This design was run with a modified .lib file in place of the original IHP SG13G2 PDK's. Gate delays, capacitances and power were changed (see the excerpt below), so these are not the results of the original IHP SG13G2. The PDK's .lef, .gds and wire RC files are unchanged.

[src/rtl/div_issue_ctrl.sv]
// Issue/sequencing controller between execute and the iterative RV32M divider.
// Optional DIV_RESULT_CACHE_EN adds a one-entry cache of the last divider result.
module div_issue_ctrl #(
  parameter int TAG_W       = 5,
  parameter int TIMEOUT_CYC = 64
) (
  input  logic             clk,
  input  logic             reset,
  input  logic             in_valid,
  output logic             in_ready,
  input  logic [31:0]      in_a,
  input  logic [31:0]      in_b,
  input  logic [2:0]       in_funct3,
  input  logic [TAG_W-1:0] in_tag,
  input  logic             flush,
  output logic             out_valid,
  input  logic             out_ready,
  output logic [31:0]      out_res,
  output logic [TAG_W-1:0] out_tag,
  output logic             busy,
  output logic             div_valid,
  output logic [31:0]      div_a,
  output logic [31:0]      div_b,
  output logic [2:0]       div_funct3,
  input  logic [31:0]      div_res,
  input  logic             div_done,
  output logic             timeout_err,
  output logic [2:0]       state_dbg
);

  // Handshakes: a transfer happens on a rising edge where valid && ready are
  // both high; valid never waits on ready, and payload is held while valid
  // is high and ready is low.

  localparam int CNT_W = $clog2(TIMEOUT_CYC + 1);

  typedef enum logic [2:0] {
    S_IDLE   = 3'd0,
    S_LAUNCH = 3'd1,
    S_WAIT   = 3'd2,
    S_DRAIN  = 3'd3,
    S_RESP   = 3'd4
  } state_t;

  state_t            state, state_next;
  logic [CNT_W-1:0]  cnt;
  logic              accept;
  logic              special_hit;
  logic [31:0]       special_res;
  logic              cache_hit;
  logic              cnt_last;
  logic              timeout_hit;
  logic              wait_done;

  assign in_ready  = (state == S_IDLE);
  assign busy      = (state != S_IDLE);
  assign out_valid = (state == S_RESP);
  assign div_valid = (state == S_LAUNCH);
  assign state_dbg = state;

  assign accept    = (state == S_IDLE) && in_valid && !flush;
  assign cnt_last  = (cnt >= CNT_W'(TIMEOUT_CYC - 1));
  assign wait_done = (state == S_WAIT) && !flush && div_done;

  // Divide-by-zero and signed overflow are resolved without the divider.
  always_comb begin
    special_hit = 1'b0;
    special_res = 32'hFFFF_FFFF;
    if (in_b == 32'd0) begin
      special_hit = 1'b1;
      special_res = in_funct3[1] ? in_a : 32'hFFFF_FFFF;
    end else if (!in_funct3[0] && in_a == 32'h8000_0000 && in_b == 32'hFFFF_FFFF) begin
      special_hit = 1'b1;
      special_res = in_funct3[1] ? 32'd0 : 32'h8000_0000;
    end
  end

`ifdef DIV_RESULT_CACHE_EN
  logic        cache_valid;
  logic [31:0] cache_a;
  logic [31:0] cache_b;
  logic [2:0]  cache_f3;
  logic [31:0] cache_res;

  assign cache_hit = cache_valid && (cache_a == in_a) && (cache_b == in_b) &&
                     (cache_f3 == in_funct3);

  // Only results completed in WAIT are kept; drained results are discarded.
  always_ff @(posedge clk) begin
    if (!reset) begin
      cache_valid <= 1'b0;
      cache_a     <= 32'd0;
      cache_b     <= 32'd0;
      cache_f3    <= 3'd0;
      cache_res   <= 32'd0;
    end else if (wait_done) begin
      cache_valid <= 1'b1;
      cache_a     <= div_a;
      cache_b     <= div_b;
      cache_f3    <= div_funct3;
      cache_res   <= div_res;
    end
  end
`else
  assign cache_hit = 1'b0;
`endif

  always_comb begin
    state_next  = state;
    timeout_hit = 1'b0;
    case (state)
      S_IDLE: begin
        if (accept) state_next = (special_hit || cache_hit) ? S_RESP : S_LAUNCH;
      end
      S_LAUNCH: begin
        state_next = flush ? S_DRAIN : S_WAIT;
      end
      S_WAIT: begin
        if (flush) begin
          state_next = S_DRAIN;
        end else if (div_done) begin
          state_next = S_RESP;
        end else if (cnt_last) begin
          state_next  = S_IDLE;
          timeout_hit = 1'b1;
        end
      end
      S_DRAIN: begin
        // The divider cannot be aborted; wait it out and drop its result.
        if (div_done) begin
          state_next = S_IDLE;
        end else if (cnt_last) begin
          state_next  = S_IDLE;
          timeout_hit = 1'b1;
        end
      end
      S_RESP: begin
        if (flush || out_ready) state_next = S_IDLE;
      end
      default: state_next = S_IDLE;
    endcase
  end

  always_ff @(posedge clk) begin
    if (!reset) begin
      state       <= S_IDLE;
      cnt         <= '0;
      timeout_err <= 1'b0;
      div_a       <= 32'd0;
      div_b       <= 32'd0;
      div_funct3  <= 3'd0;
      out_res     <= 32'd0;
      out_tag     <= '0;
    end else begin
      state <= state_next;
      if (accept) begin
        div_a      <= in_a;
        div_b      <= in_b;
        div_funct3 <= in_funct3;
        out_tag    <= in_tag;
        if (special_hit) begin
          out_res <= special_res;
        end
`ifdef DIV_RESULT_CACHE_EN
        else if (cache_hit) begin
          out_res <= cache_res;
        end
`endif
      end
      if (state == S_LAUNCH) begin
        cnt <= '0;
      end else if (state == S_WAIT || state == S_DRAIN) begin
        cnt <= cnt + CNT_W'(1);
      end
      if (wait_done) begin
        out_res <= div_res;
      end
      if (timeout_hit) begin
        timeout_err <= 1'b1;
      end
    end
  end

endmodule
[config.mk]
export PLATFORM = ihp-sg13g2
export DESIGN_NAME = div_issue_ctrl
export DESIGN_NICKNAME = d
export VERILOG_FILES = /design/src/rtl/div_issue_ctrl.sv
export SDC_FILE = /design/constraint.sdc
export NUM_CORES = 1
export LEC_CHECK = 0
export BUFFER_PORTS_ARGS = -buffer_cell sg13g2_buf_2
export CORE_UTILIZATION = 48
export CTS_BUF_LIST = sg13g2_buf_4 sg13g2_buf_8
export DETAILED_ROUTE_END_ITERATION = 16
export LIB_FILES = /design/modified/sg13g2_stdcell_typ_1p20V_25C.lib
export PLACE_DENSITY = 0.83
export SYNTH_ARGS = -nofsm -noshare
export SYNTH_HDL_FRONTEND = slang
export SYNTH_SLANG_ARGS = --single-unit
[constraint.sdc]
create_clock -name clk -period 0.96 [get_ports clk]
set_input_delay 0.192 -clock clk [delete_from_list [all_inputs] [get_ports clk]]
set_output_delay 0.192 -clock clk [all_outputs]
set_load 0.03 [all_outputs]
[ihp-sg13g2_excerpts/config.mk]
# From ihp-sg13g2/config.mk (excerpt)
# The design's config.mk overrides what is set with ?=.
export DONT_USE_CELLS += \
sg13g2_lgcp_1 \
sg13g2_sighold \
sg13g2_slgcp_1 \
sg13g2_dfrbp_2
export IO_PLACER_V ?= Metal2
export IO_PLACER_H ?= Metal3
export MIN_ROUTING_LAYER    ?= Metal2
export MAX_ROUTING_LAYER    ?= Metal5
[ihp-sg13g2_excerpts/tech.lef]
# From ihp-sg13g2/lef/sg13g2_tech.lef (excerpt)
LAYER Metal1
  TYPE ROUTING ;
  DIRECTION HORIZONTAL ;
  PITCH 0.42 ;
  WIDTH 0.16 ;
END Metal1
LAYER Metal2
  TYPE ROUTING ;
  DIRECTION VERTICAL ;
  PITCH 0.48 ;
  WIDTH 0.20 ;
END Metal2
LAYER Metal3
  TYPE ROUTING ;
  DIRECTION HORIZONTAL ;
  PITCH 0.42 ;
  WIDTH 0.20 ;
END Metal3
LAYER Metal4
  TYPE ROUTING ;
  DIRECTION VERTICAL ;
  PITCH 0.48 ;
  WIDTH 0.20 ;
END Metal4
LAYER Metal5
  TYPE ROUTING ;
  DIRECTION HORIZONTAL ;
  PITCH 0.42 ;
  WIDTH 0.20 ;
END Metal5
# From ihp-sg13g2/lef/sg13g2_stdcell.lef (excerpt)
SITE CoreSite
  CLASS CORE ;
  SIZE 0.48 BY 3.78 ;
END CoreSite
[ihp-sg13g2_excerpts/setRC.tcl]
# From ihp-sg13g2/setRC.tcl (excerpt)
# Resistance in kohm and capacitance in pF, per um of wire. Final timing uses extracted values instead.
set_layer_rc -layer Metal2 -resistance 2.53519E-03 -capacitance 1.69121E-04
set_layer_rc -layer Metal3 -resistance 1.54329E-03 -capacitance 1.82832E-04
set_layer_rc -layer Metal4 -resistance 6.31424E-04 -capacitance 1.66454E-04
set_layer_rc -layer Metal5 -resistance 6.84051E-04 -capacitance 8.57431E-05
set_wire_rc -signal -resistance 2.07259E-03 -capacitance 1.73072E-04
set_wire_rc -clock -resistance 2.48603E-03 -capacitance 1.44812E-04
[ihp-sg13g2_excerpts/modified/cells.lib]
/* modified .lib: these are not the original PDK's values */
/* Excerpt of the modified library that the flow read. It holds, for a selection of cell families,
   the type with the most total area after synthesis of run 1. It also covers part of the worst
   setup path after synthesis of run 1. Delay tables are given for some arcs of that path, cut to
   the rows and columns near its slews and loads. Where several tables fit an arc's edges, the
   slowest sets its delay; tables that set no delay on this path are left out. Further tables are
   examples, with their first few index points only. Everything else is left out. */
/* /design/modified/sg13g2_stdcell_typ_1p20V_25C.lib (modified) */
library (sg13g2_stdcell_typ_1p20V_25C) {
  delay_model : table_lookup;
  capacitive_load_unit (1,pf);
  leakage_power_unit : "1pW";
  time_unit : "1ns";
  voltage_unit : "1V";
  nom_voltage : 1.2;
  power_lut_template (POWER_7x7ds1) {
    variable_1 : input_transition_time;
    variable_2 : total_output_net_capacitance;
  }
  lu_table_template (TIMING_DELAY_7x7ds1) {
    variable_1 : input_net_transition;
    variable_2 : total_output_net_capacitance;
  }
  power_lut_template (passive_POWER_7x1ds1) {
    variable_1 : input_transition_time;
  }
  cell (sg13g2_a221oi_1) {
    area : 14.5152;
    cell_leakage_power : 123.128;
    pin (Y) {
      direction : "output";
      function : "!((A1*A2)+(B1*B2)+C1)";
      timing () {
        related_pin : "B2";
        timing_sense : negative_unate;
        timing_type : combinational;
        when : "(A1 * !A2 * B1 * !C1)";
        cell_rise (TIMING_DELAY_7x7ds1) {
          index_1 ("0.0186, 0.0966");
          index_2 ("0.001, 0.0234");
          values ( \
            "0.0708418, 0.202554", \
            "0.0899362, 0.222809" \
          );
        }
      }
    }
    pin (A1) {
      direction : "input";
      capacitance : 0.00281822;
    }
    pin (A2) {
      direction : "input";
      capacitance : 0.00285235;
    }
    pin (B1) {
      direction : "input";
      capacitance : 0.0027783;
    }
    pin (B2) {
      direction : "input";
      capacitance : 0.00286956;
    }
    pin (C1) {
      direction : "input";
      capacitance : 0.0027131;
    }
  }
  cell (sg13g2_and2_1) {
    area : 9.072;
    cell_leakage_power : 108.712;
    pin (X) {
      direction : "output";
      function : "(A*B)";
      timing () {
        related_pin : "A";
        timing_sense : positive_unate;
        timing_type : combinational;
        cell_rise (TIMING_DELAY_7x7ds1) {
          index_1 ("0.0186, 0.0966, 0.174");
          index_2 ("0.001, 0.0234");
          values ( \
            "0.0430934, 0.0878033", \
            "0.0640167, 0.109359", \
            "0.0777472, 0.123627" \
          );
        }
      }
      internal_power () {
        related_pin : "B";
        rise_power (POWER_7x7ds1) {
          index_1 ("0.0186, 0.0966, 0.174");
          index_2 ("0.001, 0.0234, 0.039");
          values ( \
            "0.0113632, 0.0119484, 0.0119519", \
            "0.0110047, 0.0115286, 0.0116687", \
            "0.0109394, 0.0113761, 0.0114266" \
          );
        }
      }
    }
    pin (A) {
      direction : "input";
      capacitance : 0.00241543;
    }
    pin (B) {
      direction : "input";
      capacitance : 0.00240931;
    }
  }
  cell (sg13g2_buf_1) {
    area : 7.2576;
    cell_leakage_power : 84.9441;
    pin (X) {
      direction : "output";
      function : "A";
    }
    pin (A) {
      direction : "input";
      capacitance : 0.00242183;
    }
  }
  cell (sg13g2_buf_4) {
    area : 14.5152;
    pin (X) {
      direction : "output";
      function : "A";
      timing () {
        related_pin : "A";
        timing_sense : positive_unate;
        timing_type : combinational;
        cell_fall (TIMING_DELAY_7x7ds1) {
          index_1 ("0.0186, 0.0966, 0.174");
          index_2 ("0.001, 0.0936, 0.156");
          values ( \
            "0.0393401, 0.079787, 0.102097", \
            "0.0629024, 0.103985, 0.126394", \
            "0.0784507, 0.120847, 0.143236" \
          );
        }
      }
    }
    pin (A) {
      direction : "input";
      capacitance : 0.0039613;
    }
  }
  cell (sg13g2_dfrbpq_1) {
    area : 48.9888;
    cell_leakage_power : 449.254;
    pin (Q) {
      direction : "output";
      function : "IQ";
      timing () {
        related_pin : "CLK";
        timing_sense : non_unate;
        timing_type : rising_edge;
        cell_fall (TIMING_DELAY_7x7ds1) {
          index_1 ("0.0186, 0.0966, 0.174");
          index_2 ("0.001, 0.0234, 0.039");
          values ( \
            "0.148114, 0.200753, 0.233982", \
            "0.184218, 0.236979, 0.270339", \
            "0.20849, 0.261223, 0.294546" \
          );
        }
      }
    }
    pin (CLK) {
      direction : "input";
      capacitance : 0.00221574;
      internal_power () {
        rise_power (passive_POWER_7x1ds1) {
          index_1 ("0.0186, 0.0966, 0.174");
          values ( \
            "0.0154655, 0.0149247, 0.0149617" \
          );
        }
      }
    }
    pin (D) {
      direction : "input";
      capacitance : 0.0011357;
    }
    pin (RESET_B) {
      direction : "input";
      capacitance : 0.00406933;
    }
    ff (IQ,IQN) {
      clear : "RESET_B'";
      clocked_on : "CLK";
      next_state : "D";
    }
  }
  cell (sg13g2_inv_1) {
    area : 5.4432;
    cell_leakage_power : 58.593;
    pin (Y) {
      direction : "output";
      function : "!(A)";
    }
    pin (A) {
      direction : "input";
      capacitance : 0.00237998;
    }
  }
  cell (sg13g2_inv_4) {
    area : 10.8864;
    pin (Y) {
      direction : "output";
      function : "!(A)";
      timing () {
        related_pin : "A";
        timing_sense : negative_unate;
        timing_type : combinational;
        cell_rise (TIMING_DELAY_7x7ds1) {
          index_1 ("0.0186, 0.0966, 0.174");
          index_2 ("0.001, 0.0936, 0.156");
          values ( \
            "0.0168771, 0.0852537, 0.129094", \
            "0.0313767, 0.128092, 0.173629", \
            "0.0383506, 0.161943, 0.212953" \
          );
        }
      }
    }
    pin (A) {
      direction : "input";
      capacitance : 0.00931351;
    }
  }
  cell (sg13g2_mux2_1) {
    area : 18.144;
    cell_leakage_power : 310.387;
    pin (X) {
      direction : "output";
      function : "(!S*A0)+(S*A1)";
      timing () {
        related_pin : "A0";
        timing_sense : positive_unate;
        timing_type : combinational;
        cell_rise (TIMING_DELAY_7x7ds1) {
          index_1 ("0.0186, 0.0966");
          index_2 ("0.001, 0.0234, 0.039");
          values ( \
            "0.0474351, 0.0898365, 0.116489", \
            "0.068758, 0.111359, 0.138069" \
          );
        }
      }
      internal_power () {
        related_pin : "S";
        rise_power (POWER_7x7ds1) {
          index_1 ("0.0186, 0.0966, 0.174");
          index_2 ("0.001, 0.0234");
          values ( \
            "0.0084414, 0.00879535", \
            "0.00835645, 0.00869246", \
            "0.00832743, 0.0085976" \
          );
        }
      }
    }
    pin (A0) {
      direction : "input";
      capacitance : 0.00247469;
    }
    pin (A1) {
      direction : "input";
      capacitance : 0.0025673;
    }
    pin (S) {
      direction : "input";
      capacitance : 0.00449478;
    }
  }
  cell (sg13g2_nand2_1) {
    area : 7.2576;
    cell_leakage_power : 75.5584;
    pin (Y) {
      direction : "output";
      function : "!(A*B)";
    }
    pin (A) {
      direction : "input";
      capacitance : 0.00227988;
    }
    pin (B) {
      direction : "input";
      capacitance : 0.00235271;
    }
  }
  cell (sg13g2_nand2b_2) {
    area : 14.5152;
    pin (Y) {
      direction : "output";
      function : "!(!A_N*B)";
      timing () {
        related_pin : "A_N";
        timing_sense : positive_unate;
        timing_type : combinational;
        cell_fall (TIMING_DELAY_7x7ds1) {
          index_1 ("0.0186, 0.0966, 0.174");
          index_2 ("0.001, 0.0468");
          values ( \
            "0.0842136, 0.188233", \
            "0.122387, 0.226631", \
            "0.148539, 0.254066" \
          );
        }
      }
    }
    pin (A_N) {
      direction : "input";
      capacitance : 0.00173775;
    }
    pin (B) {
      direction : "input";
      capacitance : 0.00443637;
    }
  }
  cell (sg13g2_nand3_1) {
    area : 9.072;
    pin (Y) {
      direction : "output";
      function : "!(A*B*C)";
      timing () {
        related_pin : "A";
        timing_sense : negative_unate;
        timing_type : combinational;
        cell_fall (TIMING_DELAY_7x7ds1) {
          index_1 ("0.0186, 0.0966");
          index_2 ("0.001, 0.0234");
          values ( \
            "0.0439296, 0.180243", \
            "0.0694206, 0.217081" \
          );
        }
      }
    }
    pin (A) {
      direction : "input";
      capacitance : 0.00227502;
    }
    pin (B) {
      direction : "input";
      capacitance : 0.0023775;
    }
    pin (C) {
      direction : "input";
      capacitance : 0.00235354;
    }
  }
  cell (sg13g2_nor4_1) {
    area : 10.8864;
    cell_leakage_power : 60.8547;
    pin (Y) {
      direction : "output";
      function : "!(A+B+C+D)";
      timing () {
        related_pin : "A";
        timing_sense : negative_unate;
        timing_type : combinational;
        cell_rise (TIMING_DELAY_7x7ds1) {
          index_1 ("0.0186, 0.0966, 0.174");
          index_2 ("0.001, 0.0234, 0.039");
          values ( \
            "0.0718394, 0.237213, 0.350901", \
            "0.0875198, 0.253377, 0.367353", \
            "0.0979674, 0.265349, 0.37955" \
          );
        }
      }
    }
    pin (A) {
      direction : "input";
      capacitance : 0.00352436;
    }
    pin (B) {
      direction : "input";
      capacitance : 0.00354354;
    }
    pin (C) {
      direction : "input";
      capacitance : 0.00350735;
    }
    pin (D) {
      direction : "input";
      capacitance : 0.00334246;
    }
  }
  cell (sg13g2_o21ai_1) {
    area : 9.072;
    cell_leakage_power : 82.316;
    pin (Y) {
      direction : "output";
      function : "!((A1+A2)*B1)";
      timing () {
        related_pin : "A1";
        timing_sense : negative_unate;
        timing_type : combinational;
        cell_rise (TIMING_DELAY_7x7ds1) {
          index_1 ("0.0186, 0.0966, 0.174");
          index_2 ("0.001, 0.0234, 0.039");
          values ( \
            "0.0454522, 0.152066, 0.225069", \
            "0.0648368, 0.174102, 0.247297", \
            "0.0774411, 0.19296, 0.266423" \
          );
        }
      }
    }
    pin (A1) {
      direction : "input";
      capacitance : 0.00300068;
    }
    pin (A2) {
      direction : "input";
      capacitance : 0.00297313;
    }
    pin (B1) {
      direction : "input";
      capacitance : 0.00285657;
    }
  }
  cell (sg13g2_or4_1) {
    area : 14.5152;
    cell_leakage_power : 85.6352;
    pin (X) {
      direction : "output";
      function : "(A+B+C+D)";
      timing () {
        related_pin : "A";
        timing_sense : positive_unate;
        timing_type : combinational;
        cell_rise (TIMING_DELAY_7x7ds1) {
          index_1 ("0.0186, 0.0966, 0.174");
          index_2 ("0.001, 0.0234");
          values ( \
            "0.0587685, 0.119356", \
            "0.0962481, 0.156703", \
            "0.122147, 0.183676" \
          );
        }
      }
    }
    pin (A) {
      direction : "input";
      capacitance : 0.00289839;
    }
    pin (B) {
      direction : "input";
      capacitance : 0.00279681;
    }
    pin (C) {
      direction : "input";
      capacitance : 0.00276012;
    }
    pin (D) {
      direction : "input";
      capacitance : 0.00266816;
    }
  }
  cell (sg13g2_tiehi) {
    area : 7.2576;
    cell_leakage_power : 64.4534;
    pin (L_HI) {
      direction : "output";
      function : "1";
    }
  }
  cell (sg13g2_xor2_1) {
    area : 14.5152;
    cell_leakage_power : 142.309;
    pin (X) {
      direction : "output";
      function : "(A^B)";
      timing () {
        related_pin : "A";
        timing_sense : non_unate;
        timing_type : combinational;
        cell_rise (TIMING_DELAY_7x7ds1) {
          index_1 ("0.0186, 0.0966");
          index_2 ("0.001, 0.0234");
          values ( \
            "0.046981, 0.152534", \
            "0.0698717, 0.179014" \
          );
        }
      }
    }
    pin (A) {
      direction : "input";
      capacitance : 0.00494093;
    }
    pin (B) {
      direction : "input";
      capacitance : 0.00441662;
    }
  }
}
Results with the modified .lib:
[Use of the excerpt's cells after synthesis of run 1]
Cells by type
  dfrbpq_1: count 115, area 5633.7 um^2
  mux2_1: count 72, area 1306.4 um^2
  and2_1: count 77, area 698.5 um^2
  a221oi_1: count 32, area 464.5 um^2
  nand2_1: count 37, area 268.5 um^2
  inv_1: count 36, area 196.0 um^2
  nor4_1: count 16, area 174.2 um^2
  buf_1: count 23, area 166.9 um^2
  buf_4: count 10, area 145.2 um^2
  nand3_1: count 13, area 117.9 um^2
  xor2_1: count 4, area 58.1 um^2
  o21ai_1: count 6, area 54.4 um^2
  nand2b_2: count 1, area 14.5 um^2
  or4_1: count 1, area 14.5 um^2
  inv_4: count 1, area 10.9 um^2
  tiehi: count 1, area 7.3 um^2
  other types (14): count 134, area 1560.4 um^2
  all cells: count 579, area 10891.8 um^2

[Cell delays on the worst setup path before layout of run 1]
Ideal clock, no wire load.
Start of the path
  path type: flip-flop to flip-flop
  clock arrival at the launching flip-flop: 0.0000 ns
Arcs
  dfrbpq_1: arc CLK to Q, edge in and out rise to fall, input slew 0.0000 ns, load capacitance 0.0338 pF, cell delay 0.2142 ns
  buf_4: arc A to X, edge in and out fall to fall, input slew 0.1052 ns, load capacitance 0.0204 pF, cell delay 0.0733 ns
  nand2b_2: arc A_N to Y, edge in and out fall to fall, input slew 0.0210 ns, load capacitance 0.0392 pF, cell delay 0.1720 ns
  inv_4: arc A to Y, edge in and out fall to rise, input slew 0.1275 ns, load capacitance 0.0403 pF, cell delay 0.0798 ns
  and2_1: arc A to X, edge in and out rise to rise, input slew 0.0660 ns, load capacitance 0.0028 pF, cell delay 0.0595 ns
  buf_2: arc A to X, edge in and out rise to rise, input slew 0.0178 ns, load capacitance 0.0099 pF, cell delay 0.0437 ns
  nand3_1: arc A to Y, edge in and out rise to fall, input slew 0.0203 ns, load capacitance 0.0038 pF, cell delay 0.0615 ns
  buf_4: arc A to X, edge in and out fall to fall, input slew 0.0578 ns, load capacitance 0.0277 pF, cell delay 0.0629 ns
  buf_4: arc A to X, edge in and out fall to fall, input slew 0.0232 ns, load capacitance 0.0281 pF, cell delay 0.0526 ns
  a221oi_1: arc B2 to Y, edge in and out fall to rise, input slew 0.0228 ns, load capacitance 0.0026 pF, cell delay 0.0811 ns
  a21o_1: arc B1 to X, edge in and out rise to rise, input slew 0.0674 ns, load capacitance 0.0011 pF, cell delay 0.0492 ns
End of the path
  arrival time: 0.9497 ns
  data required time: 0.8508 ns
  path slack: -0.0989 ns

Results with the modified .lib:
==> results of run 1 <==
## cell type report
cell class | count | area (µm²) | share of cell area [%]
Sequential cell | 115 | 5639 | 35.41
Inverter | 38 | 214.1 | 1.344
Tie cell | 115 | 834.6 | 5.241
Timing Repair Buffer | 379 | 3427 | 21.52
Multi-Input combinational cell | 375 | 4583 | 28.78
Clock inverter | 13 | 70.76 | 0.4443
Clock buffer | 49 | 1156 | 7.258
## cells by family after synthesis
logic type / count (synthesis) / synth area share, %
simple gates: 224 / 20.41
flops: 115 / 51.72
buf+inv: 88 / 6.247
compound gates: 72 / 8.629
mux: 72 / 11.99
xor+xnor: 7 / 0.9329
other cells: 1 / 0.06663
## where the power goes
| group | total (µW) | internal, µW | switching (µW) |
|---|---|---|---|
| Clock | 5150 | 3460 | 1690 |
| Sequential | 10300 | 10100 | 186 |
| Combinational | 2870 | 1360 | 1510 |
## Yosys cell counts (3+ instances only)
cell type and count:
nand2b_1 4, xor2_1 4, o21ai_1 6, dfrbpq_1 115, nand2_1 37, nor2b_1 4
and2_1 77, inv_1 36, a21o_1 31, nand3_1 13, xnor2_1 3, a221oi_1 32
nor2_1 15, buf_1 23, nor3_1 4, and4_1 37, nor4_1 16, buf_4 10
nand4_1 10, and3_1 3, a21oi_1 3, buf_2 17, mux2_1 72
## flip-flops by register name, summed over array words and instances (netlist names)
| name | count |
|---|---|
| cnt | 7 |
| div_a | 32 |
| div_b | 32 |
| div_funct3 | 3 |
| out_res | 32 |
| out_tag | 5 |
| state_dbg | 3 |
| timeout_err | 1 |
## timing repair
item,CTS,global route
setup buffers,2,6
gates resized for setup,1,10
endpoints found under the setup margin,30,52
pin swaps,1,12
cloned,0,0
## per-layer routing
| metal | GRT usage [%] | vias to the layer above | share of wire, % |
|---|---|---|---|
| Metal5 | 0 | - | 0.29 |
| Metal4 | 0.09115 | 6 | 3.6 |
| Metal3 | 17.00 | 167 | 43 |
| Metal2 | 28.15 | 2569 | 53 |
| Metal1 | - | 3040 | - |
## path summary, 6_finish.rpt
| kind | startpoint | end | slack [ps] | depth (start not counted) |
|---|---|---|---|---|
| max | in_b[18] | out_res[30]$_SDFFE_PN0P_ | 20 | 10 |
| min | in_tag[1] | out_tag[1]$_SDFFE_PN0P_ | 180 | 3 |
| max reg2reg | state_dbg[0]$_SDFFE_PN0P_ | div_a[11]$_SDFFE_PN0P_ | 40 | 8 |
| min reg2reg | timeout_err$_SDFFE_PN0P_ | timeout_err$_SDFFE_PN0P_ | 250 | 2 |
## per-stage QoR
| step | setup TNS, ps | total power [µW] | setup slack (ps) | util [%] |
|---|---|---|---|---|
| 6_report | 0 | 18280 | 22.38 | 71.90 |
| 5_1_grt | -4.722 | 18780 | -2.118 | 71.90 |
| 4_1_cts | -0.3494 | 18270 | -0.3494 | 71.52 |
| 3_5_place_dp | -6316 | 13100 | -206.4 | 65.86 |
| 3_3_place_gp | -5904 | 13040 | -191.2 | 65.86 |
| 2_1_floorplan | -5314 | 12140 | -66.13 | - |
## worst max-delay path, delay by kind of cell
kind                   cells  cell delay, ps
AOI/OAI and AO/OA          1              70
buffers and inverters      6             330
and+or+nand+nor            3             410
==> impl_results.md, run 1 <==
* Area grow syn2layout at 46.21%
* Io pins at 222
* Area leader, netlist: dfrbpq_1
* Worst EP arrival at 1000 ps
* # fillers at 1011
* Setup crit start kind: input port
* Antenna diodes at 0
* Leakage power at 0.5029 µW
* Critical Path Sink Type: register
* DR WL/cell at 26.59 µm
* Slowest cell on the critical path: nand4_1
* Vias in the first global route at 5924
* Worst Setup Path Type: input port to register
* Post-synthesis instance total at 579
* Post-synth cell types at 30
* Full die area at 0.03446 mm²
* Hold slack at 182.4 ps
* Root Buffer: buf_8
* Share of cells above drive strength 1 at 30.26%
* Final period utilization at 97.67%
* Clock Pin Slew Worst Setup and Hold Paths at 10 ps
* Chip Height at 185.6 µm
* Number of max-cap violations at 0
* Die Span X at 185.6 µm
* Core area at 0.02215 mm²
* First-pass GRT wire length at 42160 µm
* Slew Limit Headroom at 91.69%
* Commonest non-fill, non-tap cells in the layout: buf_2, tiehi, dfrbpq_1
* Synth area leaders: dfrbpq_1, mux2_1, and2_1
* # nets final at 1183
* Tap cell count at 0
* Maximum clock frequency at 1067 MHz
* Critical Path RT at 1030 ps
* Most frequent CP cell: buf_2
* Vias per inst at 5.334
* DR WL Metal4 at 1050 µm
* Critical Path, Cell by Cell: buf_2, buf_1, nand4_1, nor4_2, buf_2, nand4_1, buf_2, buf_4, buf_2, a21o_1
* PD cells at 1148 mW/mm²
* Most used DFF post-synth: dfrbpq_1
* CTS max path bufs at 3
* Worst hold path class: input port to register
* Final Instance Count excl. Fillers at 1084
* Number of max-fanout violations in the final report at 1
* Mapped Avg Cell Area at 18.81 µm²
* Fin crit period at 937.6 ps
* H-tree levels at 5
* DRT antenna net count at 0
* Design area at 0.01593 mm²
* Hold_buf cts at 0
* Routability cong. at 0.6003
* CP peak stage delay at 190 ps
* Max FO, Critical Path at 4
* Drt pass-1 iters at 4
* Total vias in the final route at 5782
* 1st-iter DRT viols at 450
* Row count at 39
* Initial Util at 49.18%
* CTS sink cnt at 115
* Post-Route WL at 28820 µm
* CTS buffer count at 49
* Setup Skew at 4.498 ps
* #FFs+latches synth at 115
* Finish-stage setup viols at 0
* Synth Warn # at 1
* Fin. Hold Viols at 0
* TritonCTS clock tree: done
* Syn Std Cell Area at 0.01089 mm²
* Initial antenna violation count at 0
* Worst Max-Slew Pin Slew at 208.3 ps
* Wl on Metal2 at 15380 µm
* All-layer global routing usage at 11.02%
* Cell count after placement at 1016
* Status: finished, violations left
* Most common cell after layout, fill and taps aside: buf_2
* Largest net degree at the start of global routing at 17
* Clock latency at the later pin of the worst-skew pair at 180 ps
* Synth top area share at 51.72%
* Register area share after synthesis at 51.72%
* Post-route DRC violation count at 0
* Worst vdd ir at 17.95 mV
* Failing checks: fanout limit
* RSZ-0062 raised after global routing: true
* Metal3 wire len at 12310 µm
* Grt total ovfl at 0
* Buffers on Ports at 221
* Final max-slew violation count at 0
* Area after DPL at 0.01459 mm²
* DPL Wire Length at 23050 µm
Note: power is estimated with default switching activity, not from simulation.
==> run 2: changes to the inputs <==
Settings changed: BUFFER_PORTS_ARGS -buffer_cell sg13g2_buf_2 to -buffer_cell sg13g2_buf_1, CORE_UTILIZATION 48 to 47, CTS_BUF_LIST sg13g2_buf_4 sg13g2_buf_8 to unset, PLACE_DENSITY 0.83 to 0.81.
Results with the modified .lib:
==> run 2 against run 1 <==
Against the previous run:
- the flow still finishes with violations (fanout limit)
- setup slack worse by 10 ps
- global-route usage is 0.20 points lower
- worst hold slack worse by 44 ps
- combinational power is 3% lower
- wire length is 0.84% lower
- first-iteration DRC count is 17% lower
==> impl_results.md, run 2 (same netlist as run 1, synthesis figures left out) <==
* Fin. Hold Viols at 0 (unchanged)
* Post-Route WL at 28580 µm (was 28820 µm)
* Sequential Area at 0.005639 mm² (unchanged)
* CTS sink cnt at 115 (unchanged)
* DPL Wire Length at 23020 µm (was 23050 µm)
* Hold depth at 3 (unchanged)
* Post-route DRC violation count at 0 (unchanged)
* DR WL/cell at 26.10 µm (was 26.59 µm)
* Vias in the first global route at 6036 (was 5924)
* FF-to-FF End: out_res[20]$_SDFFE_PN0P_ (was div_a[11]$_SDFFE_PN0P_)
* Commonest non-fill, non-tap cells in the layout: buf_1, tiehi, dfrbpq_1 (was buf_2, tiehi, dfrbpq_1)
* Worst vdd ir at 22.08 mV (was 17.95 mV)
* Slowest cell on the critical path: dfrbpq_2 (was nand4_1)
* # fillers at 1037 (was 1011)
* Setup crit start kind: register (was input port)
* Die Span X at 187.2 µm (was 185.6 µm)
* Buffers on Ports at 221 (unchanged)
* Share of cells above drive strength 1 at 10.05% (was 30.26%)
* Worst reg-to-reg setup slack at 10 ps (was 40 ps)
* Row count at 39 (unchanged)
* Number of max-fanout violations in the final report at 1 (unchanged)
* Most common cell after layout, fill and taps aside: buf_1 (was buf_2)
* Critical Path RT at 1070 ps (was 1030 ps)
* Max FO, Critical Path at 8 (was 4)
* PD cells at 1214 mW/mm² (was 1148 mW/mm²)
* Critical Path, Cell by Cell: nand2b_2, inv_4, and2_2, nand3_1, buf_2, buf_4, a221oi_1, a21o_1 (was buf_2, buf_1, nand4_1, nor4_2, buf_2, nand4_1, buf_2, buf_4, buf_2, a21o_1)
* Worst hold path class: input port to register (unchanged)
* Initial Util at 48.71% (was 49.18%)
* Number of max-cap violations at 0 (unchanged)
* R2R depth at 8 (unchanged)
* Final worst setup slack at 12.31 ps (was 22.38 ps)
* CTS buffer count at 49 (unchanged)
* Worst EP arrival at 1060 ps (was 1000 ps)
* Maximum clock frequency at 1055 MHz (was 1067 MHz)
* TritonCTS clock tree: done (unchanged)
* Tap cell count at 0 (unchanged)
* Routability cong. at 0.5922 (was 0.6003)
* Final max-slew violation count at 0 (unchanged)
* Critical Path Sink Type: register (unchanged)
* Root Buffer: buf_8 (unchanged)
* DRT antenna net count at 0 (unchanged)
* Fin crit period at 947.7 ps (was 937.6 ps)
* All-layer global routing usage at 10.83% (was 11.02%)
* Dpl ws at -170.1 ps (was -206.4 ps)
* Slew Limit Headroom at 94.02% (was 91.69%)
* H-tree levels at 5 (unchanged)
* 1st-iter DRT viols at 372 (was 450)
* Clock latency at the later pin of the worst-skew pair at 220 ps (was 180 ps)
* Core area at 0.02236 mm² (was 0.02215 mm²)
* Cell count after placement at 1030 (was 1016)
* First-pass GRT wire length at 42810 µm (was 42160 µm)
* Clock Pin Slew Worst Setup and Hold Paths at 10 ps (about the same)
* RSZ-0062 raised after global routing: true (unchanged)
* WHS Endpoint: out_tag[2]$_SDFFE_PN0P_ (was out_tag[1]$_SDFFE_PN0P_)
* Hold path startpoint: in_tag[2] (was in_tag[1])
* Total vias in the final route at 5894 (was 5782)
* Full die area at 0.03506 mm² (was 0.03446 mm²)
* Hold_buf cts at 0 (unchanged)
* Final Instance Count excl. Fillers at 1095 (was 1084)
* CP peak stage delay at 170 ps (was 190 ps)
* Finish-stage setup viols at 0 (unchanged)
* Failing checks: fanout limit (unchanged)
* Largest regs: div_a (32), div_b (32), out_res (32) (unchanged)
* Worst Max-Slew Pin Slew at 149.9 ps (was 208.3 ps)
* R2r startpoint: state_dbg[0]$_SDFFE_PN0P_ (unchanged)
* # nets final at 1194 (was 1183)
* Final period utilization at 98.72% (was 97.67%)
* Initial antenna violation count at 0 (unchanged)
* Io pins at 222 (unchanged)
* Leakage power at 0.5056 µW (was 0.5029 µW)
* Area grow syn2layout at 47.09% (was 46.21%)
* Hold slack at 138.8 ps (was 182.4 ps)
* Final Util at 71.65% (was 71.90%)
* Setup Skew at 7.088 ps (was 4.498 ps)
* Antenna diodes at 0 (unchanged)
* Multi-input gate area at 0.004572 mm² (was 0.004583 mm²)
* CTS max path bufs at 3 (unchanged)
* Design area at 0.01602 mm² (was 0.01593 mm²)
* Chip Height at 187.2 µm (was 185.6 µm)
* Status: finished, violations left (unchanged)
* Grt total ovfl at 0 (unchanged)
* Worst Setup Path Type: register to register (was input port to register)
* Vias per inst at 5.383 (was 5.334)
* Drt pass-1 iters at 4 (unchanged)
* Area after DPL at 0.01438 mm² (was 0.01459 mm²)
* Largest net degree at the start of global routing at 17 (unchanged)
## run 2: changes by cell type in the layout (fill, tap and decap cells not counted), sizes merged
cell,before,now
buf,428,439
## run 2: routing by layer
metal / vias up / track usage, % / wire length, µm / share of wire (%)
Metal4: 0 / 0.1764 / 1077 / 3.8
Metal5: - / 0 / 0 / 0
Metal3: 187 / 16.71 / 12500 / 44
Metal2: 2652 / 27.67 / 15000 / 53
Metal1: 3055 / - / - / -
## run 2: worst max path at each step
stage / start / to
3_3_place_gp: in_a[0] / out_res[2]$_SDFFE_PN0P_
2_1_floorplan: state_dbg[0]$_SDFFE_PN0P_ / out_res[10]$_SDFFE_PN0P_
6_report: state_dbg[0]$_SDFFE_PN0P_ / out_res[20]$_SDFFE_PN0P_
5_1_grt: state_dbg[0]$_SDFFE_PN0P_ / out_res[20]$_SDFFE_PN0P_
4_1_cts: state_dbg[0]$_SDFFE_PN0P_ / out_res[20]$_SDFFE_PN0P_
3_5_place_dp: in_a[0] / out_res[20]$_SDFFE_PN0P_
## run 2: final cells by class
cell class / count / share of cell area (%)
Timing Repair Buffer: 390 / 19.89
Clock inverter: 13 / 0.4417
Clock buffer: 49 / 9.388
Inverter: 38 / 1.336
Tie cell: 115 / 5.209
Multi-Input combinational cell: 375 / 28.54
Sequential cell: 115 / 35.20
## run 2: worst max-delay path, delay by kind of cell (launching register included)
family / cells / cell delay [ps]
flops: 1 / 170
simple gates: 3 / 290
compound gates: 2 / 190
buf+inv: 3 / 180
## run 2: per-stage QoR
stage	power [µW]	TNS [ps]
after floorplan	12140	-5314
after global placement	12970	-4977
after detailed placement	13020	-5141
after CTS	19470	0
after global routing	19990	-272.6
final	19450	0
## run 2: timing repair
action | CTS | global route
pin swaps | 2 | 6
gates resized for setup | 2 | 5
setup endpoints to repair | 14 | 35
setup buffers | 1 | 3
## run 2: power by group
group / switching, µW / internal [µW] / total (µW)
registers: 183 / 10100 / 10300
clock network: 1880 / 4530 / 6400
logic: 1520 / 1270 / 2790
total: 3580 / 15900 / 19400
==> run 3: changes to the inputs <==
Settings changed: PLACE_DENSITY 0.81 to unset, PLACE_DENSITY_LB_ADDON set to 0.2.
Results with the modified .lib:
==> run 3 against run 2 <==
Against the previous run:
- the flow still finishes with violations (fanout limit)
- sequential power about the same
- die area unchanged
- first-iteration DRC count is 8.1% lower
- worst hold slack improved by 3.3 ps
- critical endpoint is now out_res[24]$_SDFFE_PN0P_
- largest cell class unchanged
==> impl_results.md, run 3 (same netlist as run 1, synthesis figures left out) <==
* CP peak stage delay at 170 ps (about the same)
* Fin crit period at 930.7 ps (was 947.7 ps)
* RSZ-0062 raised after global routing: true (unchanged)
* Routability cong. at 0.5878 (was 0.5922)
* Setup TNS Final at 0 ps (unchanged)
* H-tree levels at 5 (unchanged)
* DR top layer: Metal5 (was Metal4)
* Wl on Metal2 at 15220 µm (was 15000 µm)
* Most common cell after layout, fill and taps aside: buf_1 (unchanged)
* Post-route DRC violation count at 0 (unchanged)
* Hold depth at 3 (unchanged)
* Chip Height at 187.2 µm (unchanged)
* Maximum clock frequency at 1074 MHz (was 1055 MHz)
* Setup Skew at 7.497 ps (was 7.088 ps)
* Largest net degree at the start of global routing at 17 (unchanged)
* Leakage power at 0.4994 µW (was 0.5056 µW)
* Fin. Hold Viols at 0 (unchanged)
* Grt total ovfl at 0 (unchanged)
* Post-Route WL at 28900 µm (was 28580 µm)
* Commonest non-fill, non-tap cells in the layout: buf_1, tiehi, dfrbpq_1 (unchanged)
* Worst hold path class: input port to register (unchanged)
* Number of max-cap violations at 0 (unchanged)
* Worst reg-to-reg setup slack at 30 ps (was 10 ps)
* Worst Setup Path Type: register to register (unchanged)
* DRT antenna net count at 0 (unchanged)
* Final worst setup slack at 29.29 ps (was 12.31 ps)
* Design area at 0.01601 mm² (was 0.01602 mm²)
* Hold path startpoint: in_tag[2] (unchanged)
* Buffers on Ports at 221 (unchanged)
* Initial antenna violation count at 0 (unchanged)
* Metal3 wire len at 12940 µm (was 12500 µm)
* Status: finished, violations left (unchanged)
* TritonCTS clock tree: done (unchanged)
* WHS Endpoint: out_tag[2]$_SDFFE_PN0P_ (unchanged)
* Slew Limit Headroom at 90.83% (was 94.02%)
* Tap cell count at 0 (unchanged)
* PD cells at 1211 mW/mm² (was 1214 mW/mm²)
* Worst Max-Slew Pin Slew at 229.9 ps (was 149.9 ps)
* Final Instance Count excl. Fillers at 1096 (was 1095)
* Failing checks: fanout limit (unchanged)
* Core area at 0.02236 mm² (unchanged)
* DR WL/cell at 26.37 µm (was 26.10 µm)
* Vias in the first global route at 6235 (was 6036)
* Io pins at 222 (unchanged)
* Dpl ws at -193.1 ps (was -170.1 ps)
* Setup crit start kind: register (unchanged)
* Largest regs: div_a (32), div_b (32), out_res (32) (unchanged)
* Final period utilization at 96.95% (was 98.72%)
* Max FO, Critical Path at 7 (was 8)
* Worst vdd ir at 12.61 mV (was 22.08 mV)
* R2r startpoint: state_dbg[0]$_SDFFE_PN0P_ (unchanged)
* Slowest cell on the critical path: dfrbpq_2 (unchanged)
* FF-to-FF End: out_res[24]$_SDFFE_PN0P_ (was out_res[20]$_SDFFE_PN0P_)
* Critical Path Sink Type: register (unchanged)
* CTS sink cnt at 115 (unchanged)
* All-layer global routing usage at 10.89% (was 10.83%)
* R2R depth at 10 (was 8)
* Vias per inst at 5.305 (was 5.383)
* Clock Pin Slew Worst Setup and Hold Paths at 20 ps (was 10 ps)
* Full die area at 0.03506 mm² (unchanged)
* Die Span X at 187.2 µm (unchanged)
* Area after DPL at 0.01425 mm² (was 0.01438 mm²)
* First-pass GRT wire length at 43710 µm (was 42810 µm)
* Initial Util at 48.71% (unchanged)
* Share of cells above drive strength 1 at 10.31% (was 10.05%)
* # nets final at 1195 (was 1194)
* Worst EP arrival at 1040 ps (was 1060 ps)
* Root Buffer: buf_8 (unchanged)
* DR WL Metal4 at 730 µm (was 1077 µm)
* Drt pass-1 iters at 5 (was 4)
* Finish-stage setup viols at 0 (unchanged)
* Total vias in the final route at 5814 (was 5894)
* Critical Path, Cell by Cell: nand2b_2, inv_4, and2_2, nand3_1, buf_4, buf_8, buf_2, buf_1, a221oi_1, a21o_1 (was nand2b_2, inv_4, and2_2, nand3_1, buf_2, buf_4, a221oi_1, a21o_1)
* Number of max-fanout violations in the final report at 1 (unchanged)
* CTS buffer count at 49 (unchanged)
* Cell count after placement at 1027 (was 1030)
* Final max-slew violation count at 0 (unchanged)
* Row count at 39 (unchanged)
* DPL Wire Length at 23400 µm (was 23020 µm)
* Antenna diodes at 0 (unchanged)
* 1st-iter DRT viols at 342 (was 372)
* Clock latency at the later pin of the worst-skew pair at 220 ps (about the same)
* CTS max path bufs at 3 (unchanged)
* Area grow syn2layout at 46.99% (was 47.09%)
* Critical Path RT at 1070 ps (about the same)
run 3: cell types whose count changed in the layout (fill, tap and decap cells not counted), sizes merged:
cell,change
buf,+1
run 3: repair_timing:
item,CTS,global route
setup buffers,0,7
cloned,0,0
hold buffers,0,0
setup endpoints to repair,6,61
gates resized for setup,3,21
pin swaps,1,12
run 3: report_power, final:
part | internal, µW | switching [µW] | total [µW]
clock network | 4530 | 1890 | 6420
registers | 10100 | 177 | 10200
logic | 1220 | 1510 | 2720
run 3: layer usage:
metal   GRT usage, %  vias to the layer above
Metal1             -                     3063
Metal5             0                        -
Metal2         27.37                     2633
Metal4        0.1890                        4
Metal3         17.16                      114
run 3: how the worst max path moves through the flow:
stage | slack, ps | startpoint | to
after floorplan | -70 | state_dbg[0]$_SDFFE_PN0P_ | out_res[10]$_SDFFE_PN0P_
after global placement | -150 | in_b[25] | out_res[4]$_SDFFE_PN0P_
after detailed placement | -190 | in_b[25] | out_res[6]$_SDFFE_PN0P_
after CTS | 1 | state_dbg[2]$_SDFFE_PN0P_ | out_res[6]$_SDFFE_PN0P_
after global routing | -20 | state_dbg[0]$_SDFFE_PN0P_ | out_res[4]$_SDFFE_PN0P_
final | 30 | state_dbg[0]$_SDFFE_PN0P_ | out_res[24]$_SDFFE_PN0P_
run 3: cell type report:
class	count	area (µm²)
Clock buffer	49	1504
Clock inverter	13	70.76
Fill cell	1068	6350
Inverter	38	214.1
Multi-Input combinational cell	375	4590
Sequential cell	115	5639
Tie cell	115	834.6
Timing Repair Buffer	391	3157
run 3: worst max-delay path: cells and delay by family (launching register included):
kind / cells / cell delay (ps)
AO/OA/AOI/OAI: 2 / 140
AND/OR/NAND/NOR: 3 / 260
buffers and inverters: 5 / 250
flip-flops: 1 / 170
run 3: metrics by stage:
step                      power, µW  hold slack [ps]  util [%]
after floorplan               12140            268.0         -
final                         19390            142.1     71.60
after detailed placement      12950            242.6     63.74
after global placement        12880            238.1     63.74
after CTS                     19420            113.9     70.81
after global routing          19950            116.8     71.60
